===== src/rtl/lift_pkg.sv =====
// Shared definitions for the lift call scheduler: FSM encoding, default sizes
// and sweep-direction constants.
package lift_pkg;

    localparam int NUM_FLOORS_DEF = 8;
    localparam int FLOOR_W_DEF    = 3;

    typedef logic [1:0] state_t;

    localparam state_t ST_IDLE   = 2'd0;
    localparam state_t ST_SELECT = 2'd1;
    localparam state_t ST_ISSUE  = 2'd2;
    localparam state_t ST_WAIT   = 2'd3;

    localparam logic DIR_UP   = 1'b1;
    localparam logic DIR_DOWN = 1'b0;

endpackage


===== src/rtl/lift_target_pick.sv =====
// SCAN target search: nearest pending floor ahead in the current direction,
// otherwise reverse and take the nearest pending floor behind.
module lift_target_pick
    import lift_pkg::*;
#(
    parameter int NUM_FLOORS = NUM_FLOORS_DEF,
    parameter int FLOOR_W    = FLOOR_W_DEF
) (
    input  logic [NUM_FLOORS-1:0] pending,
    input  logic [FLOOR_W-1:0]    cur,
    input  logic                  dir_up,
    output logic                  found,
    output logic [FLOOR_W-1:0]    target,
    output logic                  new_dir
);

    logic               above_found;
    logic [FLOOR_W-1:0] above_floor;
    logic               below_found;
    logic [FLOOR_W-1:0] below_floor;

    // NOTE: every variable written here gets a default first, otherwise a latch is inferred.
    always_comb begin
        above_found = 1'b0;
        above_floor = '0;
        below_found = 1'b0;
        below_floor = '0;
        // Scan downward so the last hit is the lowest floor above cur.
        for (int i = NUM_FLOORS - 1; i >= 0; i--) begin
            if (pending[i] && i > int'(cur)) begin
                above_found = 1'b1;
                above_floor = FLOOR_W'(i);
            end
        end
        for (int i = 0; i < NUM_FLOORS; i++) begin
            if (pending[i] && i < int'(cur)) begin
                below_found = 1'b1;
                below_floor = FLOOR_W'(i);
            end
        end
    end

    always_comb begin
        found   = 1'b0;
        target  = '0;
        new_dir = dir_up;
        if (dir_up == DIR_UP) begin
            if (above_found) begin
                found  = 1'b1;
                target = above_floor;
            end else if (below_found) begin
                found   = 1'b1;
                target  = below_floor;
                new_dir = DIR_DOWN;
            end
        end else begin
            if (below_found) begin
                found  = 1'b1;
                target = below_floor;
            end else if (above_found) begin
                found   = 1'b1;
                target  = above_floor;
                new_dir = DIR_UP;
            end
        end
    end

endmodule


===== src/rtl/lift_call_scheduler.sv =====
// Collects hall/cab calls into a pending bitmap and hands one SCAN-ordered
// target at a time to the Lift, retiring requests on arrival.
module lift_call_scheduler
    import lift_pkg::*;
#(
    parameter int NUM_FLOORS  = NUM_FLOORS_DEF,
    parameter int FLOOR_W     = FLOOR_W_DEF,
    parameter int ACK_TIMEOUT = 16
) (
    input  logic                  clk,
    input  logic                  rst,
    input  logic                  hall_call_v,
    input  logic [FLOOR_W-1:0]    hall_call_floor,
    input  logic                  cab_call_v,
    input  logic [FLOOR_W-1:0]    cab_call_floor,
    input  logic [FLOOR_W-1:0]    elev_f_i,
    input  logic                  busy_i,
    output logic                  tgt_valid_o,
    output logic [FLOOR_W-1:0]    tgt_floor_o,
    output logic                  dir_up_o,
    output logic [NUM_FLOORS-1:0] pending_o,
    output logic                  served_o,
    output logic [FLOOR_W-1:0]    served_floor_o
);

    localparam int CNT_W = $clog2(ACK_TIMEOUT) + 1;

    state_t                 state;
    logic [NUM_FLOORS-1:0]  pending;
    logic [NUM_FLOORS-1:0]  set_mask;
    logic [NUM_FLOORS-1:0]  clr_mask;
    logic                   dir_up;
    logic                   tgt_valid;
    logic [FLOOR_W-1:0]     tgt_floor;
    logic                   served;
    logic [FLOOR_W-1:0]     served_floor;
    logic [CNT_W-1:0]       cnt;
    logic                   cur_hit;
    logic                   retire_v;
    logic [FLOOR_W-1:0]     retire_floor;
    logic                   pick_found;
    logic [FLOOR_W-1:0]     pick_target;
    logic                   pick_dir;

    lift_target_pick #(
        .NUM_FLOORS (NUM_FLOORS),
        .FLOOR_W    (FLOOR_W)
    ) u_pick (
        .pending (pending),
        .cur     (elev_f_i),
        .dir_up  (dir_up),
        .found   (pick_found),
        .target  (pick_target),
        .new_dir (pick_dir)
    );

    // Out-of-range floors never match a bit index, so they are dropped here.
    always_comb begin
        set_mask = '0;
        cur_hit  = 1'b0;
        for (int i = 0; i < NUM_FLOORS; i++) begin
            if (hall_call_v && int'(hall_call_floor) == i) set_mask[i] = 1'b1;
            if (cab_call_v && int'(cab_call_floor) == i)   set_mask[i] = 1'b1;
            if (pending[i] && int'(elev_f_i) == i)         cur_hit     = 1'b1;
        end
    end

    always_comb begin
        retire_v     = 1'b0;
        retire_floor = tgt_floor;
        if (state == ST_SELECT && cur_hit) begin
            retire_v     = 1'b1;
            retire_floor = elev_f_i;
        end else if (state == ST_WAIT && !busy_i && elev_f_i == tgt_floor) begin
            retire_v = 1'b1;
        end
        clr_mask = '0;
        for (int i = 0; i < NUM_FLOORS; i++) begin
            if (retire_v && int'(retire_floor) == i) clr_mask[i] = 1'b1;
        end
    end

    // NOTE: state updates use non-blocking assignments so every register samples pre-edge values.
    always_ff @(posedge clk) begin
        if (rst) begin
            state        <= ST_IDLE;
            pending      <= '0;
            dir_up       <= DIR_UP;
            tgt_valid    <= 1'b0;
            tgt_floor    <= '0;
            served       <= 1'b0;
            served_floor <= '0;
            cnt          <= '0;
        end else begin
            // Clear beats a same-cycle set: the cabin is standing at that floor.
            pending <= (pending | set_mask) & ~clr_mask;
            served  <= retire_v;
            if (retire_v) served_floor <= retire_floor;

            case (state)
                ST_IDLE: begin
                    if (pending != '0) state <= ST_SELECT;
                end
                ST_SELECT: begin
                    if (cur_hit) begin
                        state <= ST_IDLE;
                    end else if (pick_found) begin
                        tgt_floor <= pick_target;
                        dir_up    <= pick_dir;
                        tgt_valid <= 1'b1;
                        cnt       <= '0;
                        state     <= ST_ISSUE;
                    end else begin
                        state <= ST_IDLE;
                    end
                end
                ST_ISSUE: begin
                    if (busy_i) begin
                        tgt_valid <= 1'b0;
                        state     <= ST_WAIT;
                    end else if (cnt == CNT_W'(ACK_TIMEOUT - 1)) begin
                        tgt_valid <= 1'b0;
                        state     <= ST_SELECT;
                    end else begin
                        cnt <= cnt + CNT_W'(1);
                    end
                end
                ST_WAIT: begin
                    if (!busy_i) state <= retire_v ? ST_IDLE : ST_SELECT;
                end
                default: state <= ST_IDLE;
            endcase
        end
    end

    assign tgt_valid_o    = tgt_valid;
    assign tgt_floor_o    = tgt_floor;
    assign dir_up_o       = dir_up;
    assign pending_o      = pending;
    assign served_o       = served;
    assign served_floor_o = served_floor;

endmodule


===== config.mk =====
export PLATFORM = ihp-sg13g2
export DESIGN_NAME = lift_call_scheduler
export DESIGN_NICKNAME = d
export VERILOG_FILES = /design/src/rtl/lift_pkg.sv /design/src/rtl/lift_target_pick.sv /design/src/rtl/lift_call_scheduler.sv
export SDC_FILE = /design/constraint.sdc
export NUM_CORES = 1
export LEC_CHECK = 0
export BUFFER_PORTS_ARGS = -buffer_cell sg13g2_buf_2
export CORE_ASPECT_RATIO = 0.6
export CORE_MARGIN = 22
export CORE_UTILIZATION = 40
export DETAILED_ROUTE_END_ITERATION = 10
export PLACE_DENSITY = 0.58
export SETUP_SLACK_MARGIN = 0.02
export SLEW_MARGIN = 15
export SYNTH_ARGS = -nofsm -noshare
export SYNTH_HDL_FRONTEND = slang
export SYNTH_SLANG_ARGS = --single-unit

===== constraint.sdc =====
create_clock -name clk -period 1.49 [get_ports clk]
set_input_delay 0.149 -clock clk [delete_from_list [all_inputs] [get_ports clk]]
set_output_delay 0.149 -clock clk [all_outputs]
set_load 0.01 [all_outputs]

==> results of run 1 <==
## cells in the mapped netlist, types with 8 or more instances
master,count
nand3_1,15
nor2_1,17
o21ai_1,26
nand2_1,24
and2_1,9
nand2b_1,15
nor2b_1,10
nor3_1,9
a22oi_1,8
a21oi_1,20
inv_1,12
a221oi_1,12
dfrbpq_1,24
## power groups by stage
stage	sequential, µW	combinational [µW]	clock (µW)
after floorplan	970	228	0
after global placement	972	356	0
after detailed placement	972	353	0
after CTS	960	355	276
after global routing	965	397	296
final	961	357	268
## final cells by class
class                           instances  area share [%]
Clock buffer                            5            1.77
Inverter                               12            1.60
Multi-Input combinational cell        201            49.5
Sequential cell                        24            28.8
Tie cell                               24            4.26
Timing Repair Buffer                   67            14.1
## metal layers
layer	routed length (µm)	share of wire, %	GRT usage (%)
Metal3	4310	53	11.5
Metal5	0	0	0
Metal2	3630	45	12.1
Metal4	137	1.7	0
## cells in the final DEF, fill, tap and decap left out, drive strengths merged
| master | count |
|---|---|
| buf | 72 |
| o21ai | 26 |
| tiehi | 24 |
| nand2 | 24 |
| dfrbpq | 24 |
| a21oi | 20 |
| nor2 | 17 |
| nand2b | 15 |
| nand3 | 15 |
| inv | 12 |
| a221oi | 12 |
| nor2b | 11 |
| and2 | 10 |
| nor3 | 9 |
| a22oi | 8 |
| a21o | 8 |
| nand4 | 5 |
| nand3b | 4 |
| mux2 | 3 |
| xor2 | 3 |
| or2 | 3 |
| nor4 | 3 |
| mux4 | 2 |
| or3 | 2 |
| xnor2 | 1 |
## worst max-delay path by stage
stage            startpoint            to  slack [ns]
2_1_floorplan  pending_o[5]        cnt[3]        0.19
3_3_place_gp    elev_f_i[1]  pending_o[7]        0.07
3_5_place_dp    elev_f_i[1]  pending_o[5]        0.02
4_1_cts        pending_o[5]  pending_o[5]        0.08
5_1_grt        pending_o[1]        cnt[0]        0.02
6_report       pending_o[1]        cnt[0]        0.13
## kinds of logic after synthesis
kind of cell           Yosys count  synth area share (%)
AO/OA/AOI/OAI                   74                  22.7
XOR/XNOR                         4                  1.69
buffers and inverters           25                  6.86
flip-flops                      24                  34.2
multiplexers                     5                  3.80
other                            1                 0.211
AND/OR/NAND/NOR                118                  30.5
## flip-flops by register name, indices dropped and copies added, names as in the netlist
signal / flops
dir_up_o: 1
pending_o: 8
tgt_valid_o: 1
served_floor_o: 3
served_o: 1
state: 2
cnt: 5
tgt_floor_o: 3
## per-stage QoR
stage	setup slack, ns	utilization (%)	hold WS, ns	cells
4_1_cts	0.0753	50.2	0.126	333
6_report	0.132	50.3	0.131	333
3_5_place_dp	0.0158	49.3	0.270	328
5_1_grt	0.0230	50.3	0.132	333
3_3_place_gp	0.0663	49.3	0.270	328
2_1_floorplan	0.193	-	0.255	274
==> metrics.txt, run 1 <==
max capacitance violation total=0; final setup fails=0; flop-to-flop setup slack=0.13 ns; area taken by multi-input logic gates=0.00202 mm²; detailed-routing iteration count for the pre-antenna-repair pass=4; violation count after the first detailed-routing iteration=150; effective utilization at floorplan=42.3%; part of the power in combinational logic=22.5%; worst min-delay path endpoint=tgt_valid_o; Final Max Tran Viols=0; share of cells above drive strength 1=13.5%; shortest period the worst path allows=1.36 ns; routed vias/inst=5.93; RSZ-0062 raised after global routing=false; hold buffers post-CTS=0; number of antenna violations at the first check in global routing=0; Leak Pwr=0.267 µW; Internal=1210 µW; Port Buf Inserts=30; logic depth of the worst register-to-register path=8; Max transition margin=88.7%; vias after detailed routing=1975; wire length of the first global-routing pass=13000 µm; clock tree from TritonCTS=built; kind of start point of the critical path=flop; sequential-to-total area share from yosys stat=34.2%; CP Capture Type=flop; cell area power density=388 mW/mm²; net switching power=378 µW; reg-to-reg critical path startpoint=pending_o[1]; outcome=finished clean; post-route antenna net violation count=0; register share of total power=60.6%; number of distinct library cell variants in the gate-level netlist after synthesis=32; required time reported for the critical path endpoint=1.56 ns; Worst Clk Skew=0.00849 ns; final count of hold timing violations=0; via count of the first global-routing pass=2135; WL/cell=24.2 µm; Post-CTS Resized=0; type of the tightest min-delay check=in -> reg; number of CTS-inserted buffers=5; number of max-fanout violations in the final report=0; stages on the worst setup path=8; GRT Residual Overflow=0; area fraction of the dominant cell type after synthesis=34.2%; pin count of the biggest net entering global routing=9; cell count of the worst hold path=2; CP arrival=1.43 ns; maximum count of clock buffers along a single path=2; boundary pin count=31; Die Area=0.0190 mm²; top cell family by delay on the critical path=simple AND/OR/NAND/NOR gates; class of the most critical setup path=reg -> reg; Post-DP Area=0.00401 mm²; height of the die=116 µm; final worst path period share=91.1%; cell types occupying the most area after synthesis=dfrbpq_1 (34%), o21ai_1 (6.9%), a21oi_1 (5.3%); Largest stage delay, worst path=0.25 ns; number of warning messages in the yosys log=1; routed wire length=8070 µm; Sequential Area=0.00118 mm²; Post-layout nets=349; well tap count=0; HPWL after DPL=6670 µm; all-layer global routing usage=5.91%; flip-flop and latch count after synthesis=24; Peak Freq=736 MHz; diode count=0; horizontal extent of the die=164 µm; peak supply drop=6.97 mV; placement row count=18; clock tree root buffer cell=buf_4; most instantiated flip-flop cell in the synthesis netlist=dfrbpq_1; global placer's final weighted congestion=0.492; synthesized cell area=0.00344 mm²; R2R Path End=cnt[0]; clock sink total=24; worst path buffer plus inverter count=2; cell type with the highest aggregate area in the netlist=dfrbpq_1; pin slew with the least headroom to its limit=0.283 ns; highest-delay cell along the critical path=dfrbpq_1; post-route DRC violation count=0; number of filler cells placed in the layout=500; total power=1590 µW; clock transition at the register clock pins on the worst setup and hold paths after CTS=0.05 ns; launch instance of the worst min-delay path=rst; largest fanout on the critical path=6; number of setup buffers added after CTS=0; Post-Route Setup TNS=0 ns; Floorplan Core Area=0.00813 mm²; number of cells produced by synthesis=251; signed area change from the synthesized netlist to the final layout=18.9%; Final Instance Area=0.00409 mm²; Mean Syn Cell Area=13.7 µm²; source-to-sink clock delay at the later pin of the worst-skew pair=0.19 ns; cell chain of the critical path=buf_1 -> nor2_1 -> a21o_1 -> nand3_1 -> o21ai_1 -> buf_1 -> nand2_1 -> nor2_1; clock network fraction of total power=16.9%; sw frac=23.8%; maximum level of the CTS H-tree=2
(Power assumes the default switching activity.)
==> run 2: changes to the inputs <==
--- a/config.mk
+++ b/config.mk
@@ -9,6 +9,7 @@
 export CORE_ASPECT_RATIO = 0.6
 export CORE_MARGIN = 22
 export CORE_UTILIZATION = 40
+export CTS_BUF_LIST = sg13g2_buf_8
 export DETAILED_ROUTE_END_ITERATION = 10
 export PLACE_DENSITY = 0.58
 export SETUP_SLACK_MARGIN = 0.02
==> metrics.txt, run 2 (same netlist as run 1, synthesis figures left out) <==
hold buffers post-CTS=0 (unchanged); all-layer global routing usage=5.91% (unchanged); pin count of the biggest net entering global routing=9 (unchanged); shortest period the worst path allows=1.36 ns (about the same); source-to-sink clock delay at the later pin of the worst-skew pair=0.14 ns (was 0.19 ns); horizontal extent of the die=164 µm (unchanged); boundary pin count=31 (unchanged); height of the die=116 µm (unchanged); clock transition at the register clock pins on the worst setup and hold paths after CTS=0.03 ns (was 0.05 ns); HPWL after DPL=6670 µm (unchanged); Post-DP Area=0.00401 mm² (unchanged); vias after detailed routing=1975 (unchanged); number of max-fanout violations in the final report=0 (unchanged); via count of the first global-routing pass=2133 (was 2135); effective utilization at floorplan=42.3% (unchanged); largest fanout on the critical path=6 (unchanged); Final Instance Area=0.00414 mm² (was 0.00409 mm²); Largest register FFs=8 (unchanged); final count of hold timing violations=0 (unchanged); clock sink total=24 (unchanged); Worst Clk Skew=0.00339 ns (was 0.00849 ns); detailed-routing iteration count for the pre-antenna-repair pass=4 (unchanged); logic depth of the worst register-to-register path=8 (unchanged); cell area power density=418 mW/mm² (was 388 mW/mm²); post-route antenna net violation count=0 (unchanged); commonest non-fill, non-tap cells in the layout=buf_1 (33), buf_2 (32), o21ai_1 (26) (unchanged); Leak Pwr=0.266 µW (was 0.267 µW); max capacitance violation total=0 (unchanged); well tap count=0 (unchanged); wire length of the first global-routing pass=13000 µm (unchanged); Final Max Tran Viols=0 (unchanged); routed wire length=8060 µm (was 8070 µm); Port Buf Inserts=30 (unchanged); Floorplan Core Area=0.00813 mm² (unchanged); number of filler cells placed in the layout=495 (was 500); cell count of the worst hold path=2 (unchanged); Largest stage delay, worst path=0.24 ns (was 0.25 ns); clock tree root buffer cell=buf_8 (was buf_4); final design utilization=50.8% (was 50.3%); Peak Freq=738 MHz (was 736 MHz); routed vias/inst=5.93 (unchanged); highest-delay cell along the critical path=dfrbpq_1 (unchanged); Post-layout nets=349 (unchanged); R2R Path End=cnt[0] (unchanged); CP arrival=1.37 ns (was 1.43 ns); launch instance of the worst min-delay path=rst (unchanged); total length of routed Metal4 wires=159 µm (was 137 µm); final worst path period share=91.0% (was 91.1%); pin slew with the least headroom to its limit=0.275 ns (was 0.283 ns); cell chain of the critical path=buf_1 -> nor2_1 -> a21o_1 -> nand3_1 -> o21ai_1 -> buf_1 -> nand2_1 -> nor2_1 (unchanged); most frequent standard cell in the layout excluding fill and tap cells=buf_1 (unchanged); required time reported for the critical path endpoint=1.51 ns (was 1.56 ns); outcome=finished clean (unchanged); share of cells above drive strength 1=13.5% (unchanged); flop-to-flop setup slack=0.13 ns (about the same); detailed-routing wirelength on Metal2=3580 µm (was 3630 µm); Die Area=0.0190 mm² (unchanged); number of CTS-inserted buffers=5 (unchanged); peak supply drop=10.6 mV (was 6.97 mV); worst min-delay path endpoint=tgt_valid_o (unchanged); post-route DRC violation count=0 (unchanged); Top Metal Used=Metal4 (unchanged); Max transition margin=89.0% (was 88.7%); CP Capture Type=flop (unchanged); Post-Route Setup TNS=0 ns (unchanged); number of antenna violations at the first check in global routing=0 (unchanged); RSZ-0062 raised after global routing=false (unchanged); maximum count of clock buffers along a single path=2 (unchanged); placement row count=18 (unchanged); reg-to-reg critical path startpoint=pending_o[1] (unchanged); amount of wire on Metal3 after detailed routing=4320 µm (was 4310 µm); diode count=0 (unchanged); type of the tightest min-delay check=in -> reg (unchanged); clock tree from TritonCTS=built (unchanged); global placer's final weighted congestion=0.492 (unchanged); WL/cell=24.2 µm (about the same); violation count after the first detailed-routing iteration=113 (was 150); maximum level of the CTS H-tree=2 (unchanged); final setup fails=0 (unchanged); signed area change from the synthesized netlist to the final layout=20.3% (was 18.9%); class of the most critical setup path=reg -> reg (unchanged); GRT Residual Overflow=0 (unchanged); kind of start point of the critical path=flop (unchanged)
## run 2: routing by layer
metal   track usage [%]  up-vias
Metal5                0        -
Metal4                0        0
Metal2             12.1      878
Metal1                -     1067
Metal3             11.5       30
## run 2: final cells by class
class	instances	area (µm²)	share of cell area, %
multi-input combinational	201	2020	48.9
timing repair buffer	67	577	14.0
clock buffer	5	118	2.85
inverter	12	65.3	1.58
sequential	24	1180	28.5
tie	24	174	4.21
## run 2: worst max path at each step
stage / from / endpoint / slack [ns] / depth (start not counted)
after floorplan: pending_o[5] / cnt[3] / 0.19 / 6
after global placement: elev_f_i[1] / pending_o[7] / 0.07 / 7
after detailed placement: elev_f_i[1] / pending_o[5] / 0.02 / 9
after CTS: pending_o[5] / pending_o[5] / 0.08 / 7
after global routing: pending_o[1] / cnt[0] / 0.03 / 8
final: pending_o[1] / cnt[0] / 0.13 / 8
## run 2: what timing repair did
action / in CTS / in global routing
setup endpoints to repair: 0 / 8
gates resized for setup: 0 / 3
setup buffers: 0 / 0
## run 2: critical path: cells and delay by family (launching register included)
family / cells / cell delay (ns)
buffers and inverters: 2 / 0.32
DFF: 1 / 0.24
and+or+nand+nor: 4 / 0.37
AOI/OAI and AO/OA: 2 / 0.30
## run 2: per-stage QoR
step	total power, µW	std cells	hold WS [ns]	worst slack, ns
floorplan	1200	274	0.255	0.193
global placement	1330	328	0.270	0.0663
detailed placement	1330	328	0.270	0.0158
CTS	1740	333	0.177	0.0814
global route	1810	333	0.189	0.0289
finish	1730	333	0.183	0.134
## run 2: report_power, final
part	switching (µW)	internal, µW
clock	158	248
sequential	34.7	930
combinational	201	158
==> run 3: changes to the inputs <==
--- a/config.mk
+++ b/config.mk
@@ -9,7 +9,6 @@
 export CORE_ASPECT_RATIO = 0.6
 export CORE_MARGIN = 22
 export CORE_UTILIZATION = 40
-export CTS_BUF_LIST = sg13g2_buf_8
 export DETAILED_ROUTE_END_ITERATION = 10
 export PLACE_DENSITY = 0.58
 export SETUP_SLACK_MARGIN = 0.02
==> constraint.sdc (replaced) <==
create_clock -name clk -period 1.4 [get_ports clk]
set_input_delay 0.14 -clock clk [delete_from_list [all_inputs] [get_ports clk]]
set_output_delay 0.14 -clock clk [all_outputs]
set_load 0.01 [all_outputs]
==> metrics.txt, run 3 (same netlist as run 1, synthesis figures left out) <==
Die Area=0.0190 mm² (unchanged); outcome=finished clean (unchanged); shortest period the worst path allows=1.28 ns (was 1.36 ns); CP arrival=1.34 ns (was 1.37 ns); share of cells above drive strength 1=17.4% (was 13.5%); Largest register FFs=8 (unchanged); GRT Residual Overflow=0 (unchanged); pin count of the biggest net entering global routing=9 (unchanged); clock tree from TritonCTS=built (unchanged); RSZ-0062 raised after global routing=false (unchanged); post-route antenna net violation count=0 (unchanged); reg-to-reg critical path startpoint=pending_o[4] (was pending_o[1]); required time reported for the critical path endpoint=1.46 ns (was 1.51 ns); clock tree root buffer cell=buf_4 (was buf_8); max capacitance violation total=0 (unchanged); peak supply drop=3.60 mV (was 10.6 mV); final count of hold timing violations=0 (unchanged); HPWL after DPL=6590 µm (was 6670 µm); final setup fails=0 (unchanged); number of filler cells placed in the layout=480 (was 495); post-route DRC violation count=0 (unchanged); final worst path period share=91.6% (was 91.0%); Leak Pwr=0.264 µW (was 0.266 µW); worst min-delay path endpoint=cnt[3] (was tgt_valid_o); largest fanout on the critical path=5 (was 6); routed vias/inst=5.93 (about the same); wire length of the first global-routing pass=13000 µm (unchanged); all-layer global routing usage=5.89% (was 5.91%); Port Buf Inserts=30 (unchanged); violation count after the first detailed-routing iteration=70 (was 113); Post-Route Setup TNS=0 ns (unchanged); CP Capture Type=flop (unchanged); R2R Path End=cnt[3] (was cnt[0]); diode count=0 (unchanged); commonest non-fill, non-tap cells in the layout=buf_2 (38), buf_1 (36), o21ai_1 (26) (was buf_1 (33), buf_2 (32), o21ai_1 (26)); horizontal extent of the die=164 µm (unchanged); cell area power density=406 mW/mm² (was 418 mW/mm²); Post-layout nets=360 (was 349); Post-Place Cells=337 (was 328); hold buffers post-CTS=0 (unchanged); vias after detailed routing=2039 (was 1975); Final Max Tran Viols=0 (unchanged); Worst Clk Skew=0.00687 ns (was 0.00339 ns); logic depth of the worst register-to-register path=8 (unchanged); register share of total power=60.0% (was 55.8%); sw frac=23.8% (was 22.8%); kind of start point of the critical path=flop (unchanged); Post-DP Area=0.00409 mm² (was 0.00401 mm²); placement row count=18 (unchanged); boundary pin count=31 (unchanged); cell chain of the critical path=or2_1 -> a22oi_1 -> nand4_1 -> buf_4 -> o21ai_1 -> buf_2 -> a221oi_1 -> nor3_1 (was buf_1 -> nor2_1 -> a21o_1 -> nand3_1 -> o21ai_1 -> buf_1 -> nand2_1 -> nor2_1); maximum count of clock buffers along a single path=2 (unchanged); via count of the first global-routing pass=2093 (was 2133); most frequent standard cell in the layout excluding fill and tap cells=buf_2 (was buf_1); global placer's final weighted congestion=0.497 (was 0.492); final instance count without filler cells=344 (was 333); cell count of the worst hold path=2 (unchanged); Largest stage delay, worst path=0.22 ns (was 0.24 ns); well tap count=0 (unchanged); Final Instance Area=0.00421 mm² (was 0.00414 mm²); number of CTS-inserted buffers=5 (unchanged); routed wire length=8010 µm (was 8060 µm); flop-to-flop setup slack=0.12 ns (was 0.13 ns); Internal=1300 µW (was 1340 µW); Peak Freq=780 MHz (was 738 MHz); part of the power in combinational logic=23.4% (was 20.7%); pin slew with the least headroom to its limit=0.274 ns (was 0.275 ns); launch instance of the worst min-delay path=rst (unchanged); WL/cell=23.3 µm (was 24.2 µm); net switching power=407 µW (was 393 µW); type of the tightest min-delay check=in -> reg (unchanged); source-to-sink clock delay at the later pin of the worst-skew pair=0.19 ns (was 0.14 ns); Floorplan Core Area=0.00813 mm² (unchanged); number of antenna violations at the first check in global routing=0 (unchanged); clock transition at the register clock pins on the worst setup and hold paths after CTS=0.05 ns (was 0.03 ns); maximum level of the CTS H-tree=2 (unchanged); highest-delay cell along the critical path=dfrbpq_2 (was dfrbpq_1); clock sink total=24 (unchanged); height of the die=116 µm (unchanged); signed area change from the synthesized netlist to the final layout=22.4% (was 20.3%); class of the most critical setup path=reg -> reg (unchanged); clock network fraction of total power=16.6% (was 23.5%); Max transition margin=89.1% (was 89.0%); number of max-fanout violations in the final report=0 (unchanged); effective utilization at floorplan=42.3% (unchanged); detailed-routing iteration count for the pre-antenna-repair pass=4 (unchanged)
==> run 3: cell type report <==
| cell class | count | area, µm² | area share (%) |
|---|---|---|---|
| tie | 24 | 174 | 4.14 |
| multi-input combinational | 201 | 2030 | 48.1 |
| timing repair buffer | 78 | 682 | 16.2 |
| sequential | 24 | 1190 | 28.2 |
| clock buffer | 5 | 72.6 | 1.72 |
| inverter | 12 | 65.3 | 1.55 |
==> run 3: per-layer routing <==
metal,track usage (%),vias up,wire [µm]
Metal5,0,-,0
Metal4,0,0,145
Metal3,11.4,32,4270
Metal2,12.2,922,3590
Metal1,-,1085,-
==> run 3: what timing repair did <==
| action | in CTS | in global routing |
|---|---|---|
| setup buffers | 0 | 2 |
| gates resized for setup | 0 | 11 |
| endpoints found under the setup margin | 0 | 18 |
==> run 3: power groups by stage <==
stage	clock [µW]	sequential [µW]	combinational (µW)
floorplan	0	1030	242
global placement	0	1040	390
detailed placement	0	1030	387
CTS	295	1020	390
global route	317	1030	444
finish	284	1030	400
==> run 3: worst max-delay path by stage <==
| stage | start | to | slack, ns | depth (start not counted) |
|---|---|---|---|---|
| 4_1_cts | pending_o[1] | pending_o[1] | 0.05 | 7 |
| 3_3_place_gp | elev_f_i[1] | cnt[0] | 0.01 | 9 |
| 5_1_grt | pending_o[4] | cnt[0] | 0.02 | 9 |
| 6_report | pending_o[4] | cnt[3] | 0.12 | 8 |
| 3_5_place_dp | elev_f_i[1] | pending_o[1] | 0.006 | 9 |
| 2_1_floorplan | pending_o[5] | cnt[3] | 0.10 | 6 |
==> run 3: critical path, delay by kind of cell, from the launching register on <==
family / cells / cell delay [ns]
buffers and inverters: 2 / 0.26
flip-flops: 1 / 0.22
AND/OR/NAND/NOR: 3 / 0.38
AO/OA/AOI/OAI: 3 / 0.31
==> run 3: stage by stage <==
stage	utilization, %	power [µW]	setup slack (ns)	hold WS [ns]
global route	51.8	1790	0.0225	0.136
CTS	51.2	1710	0.0548	0.121
detailed placement	50.3	1420	0.00571	0.271
global placement	50.3	1420	0.0142	0.274
finish	51.8	1710	0.118	0.130
floorplan	-	1270	0.103	0.249
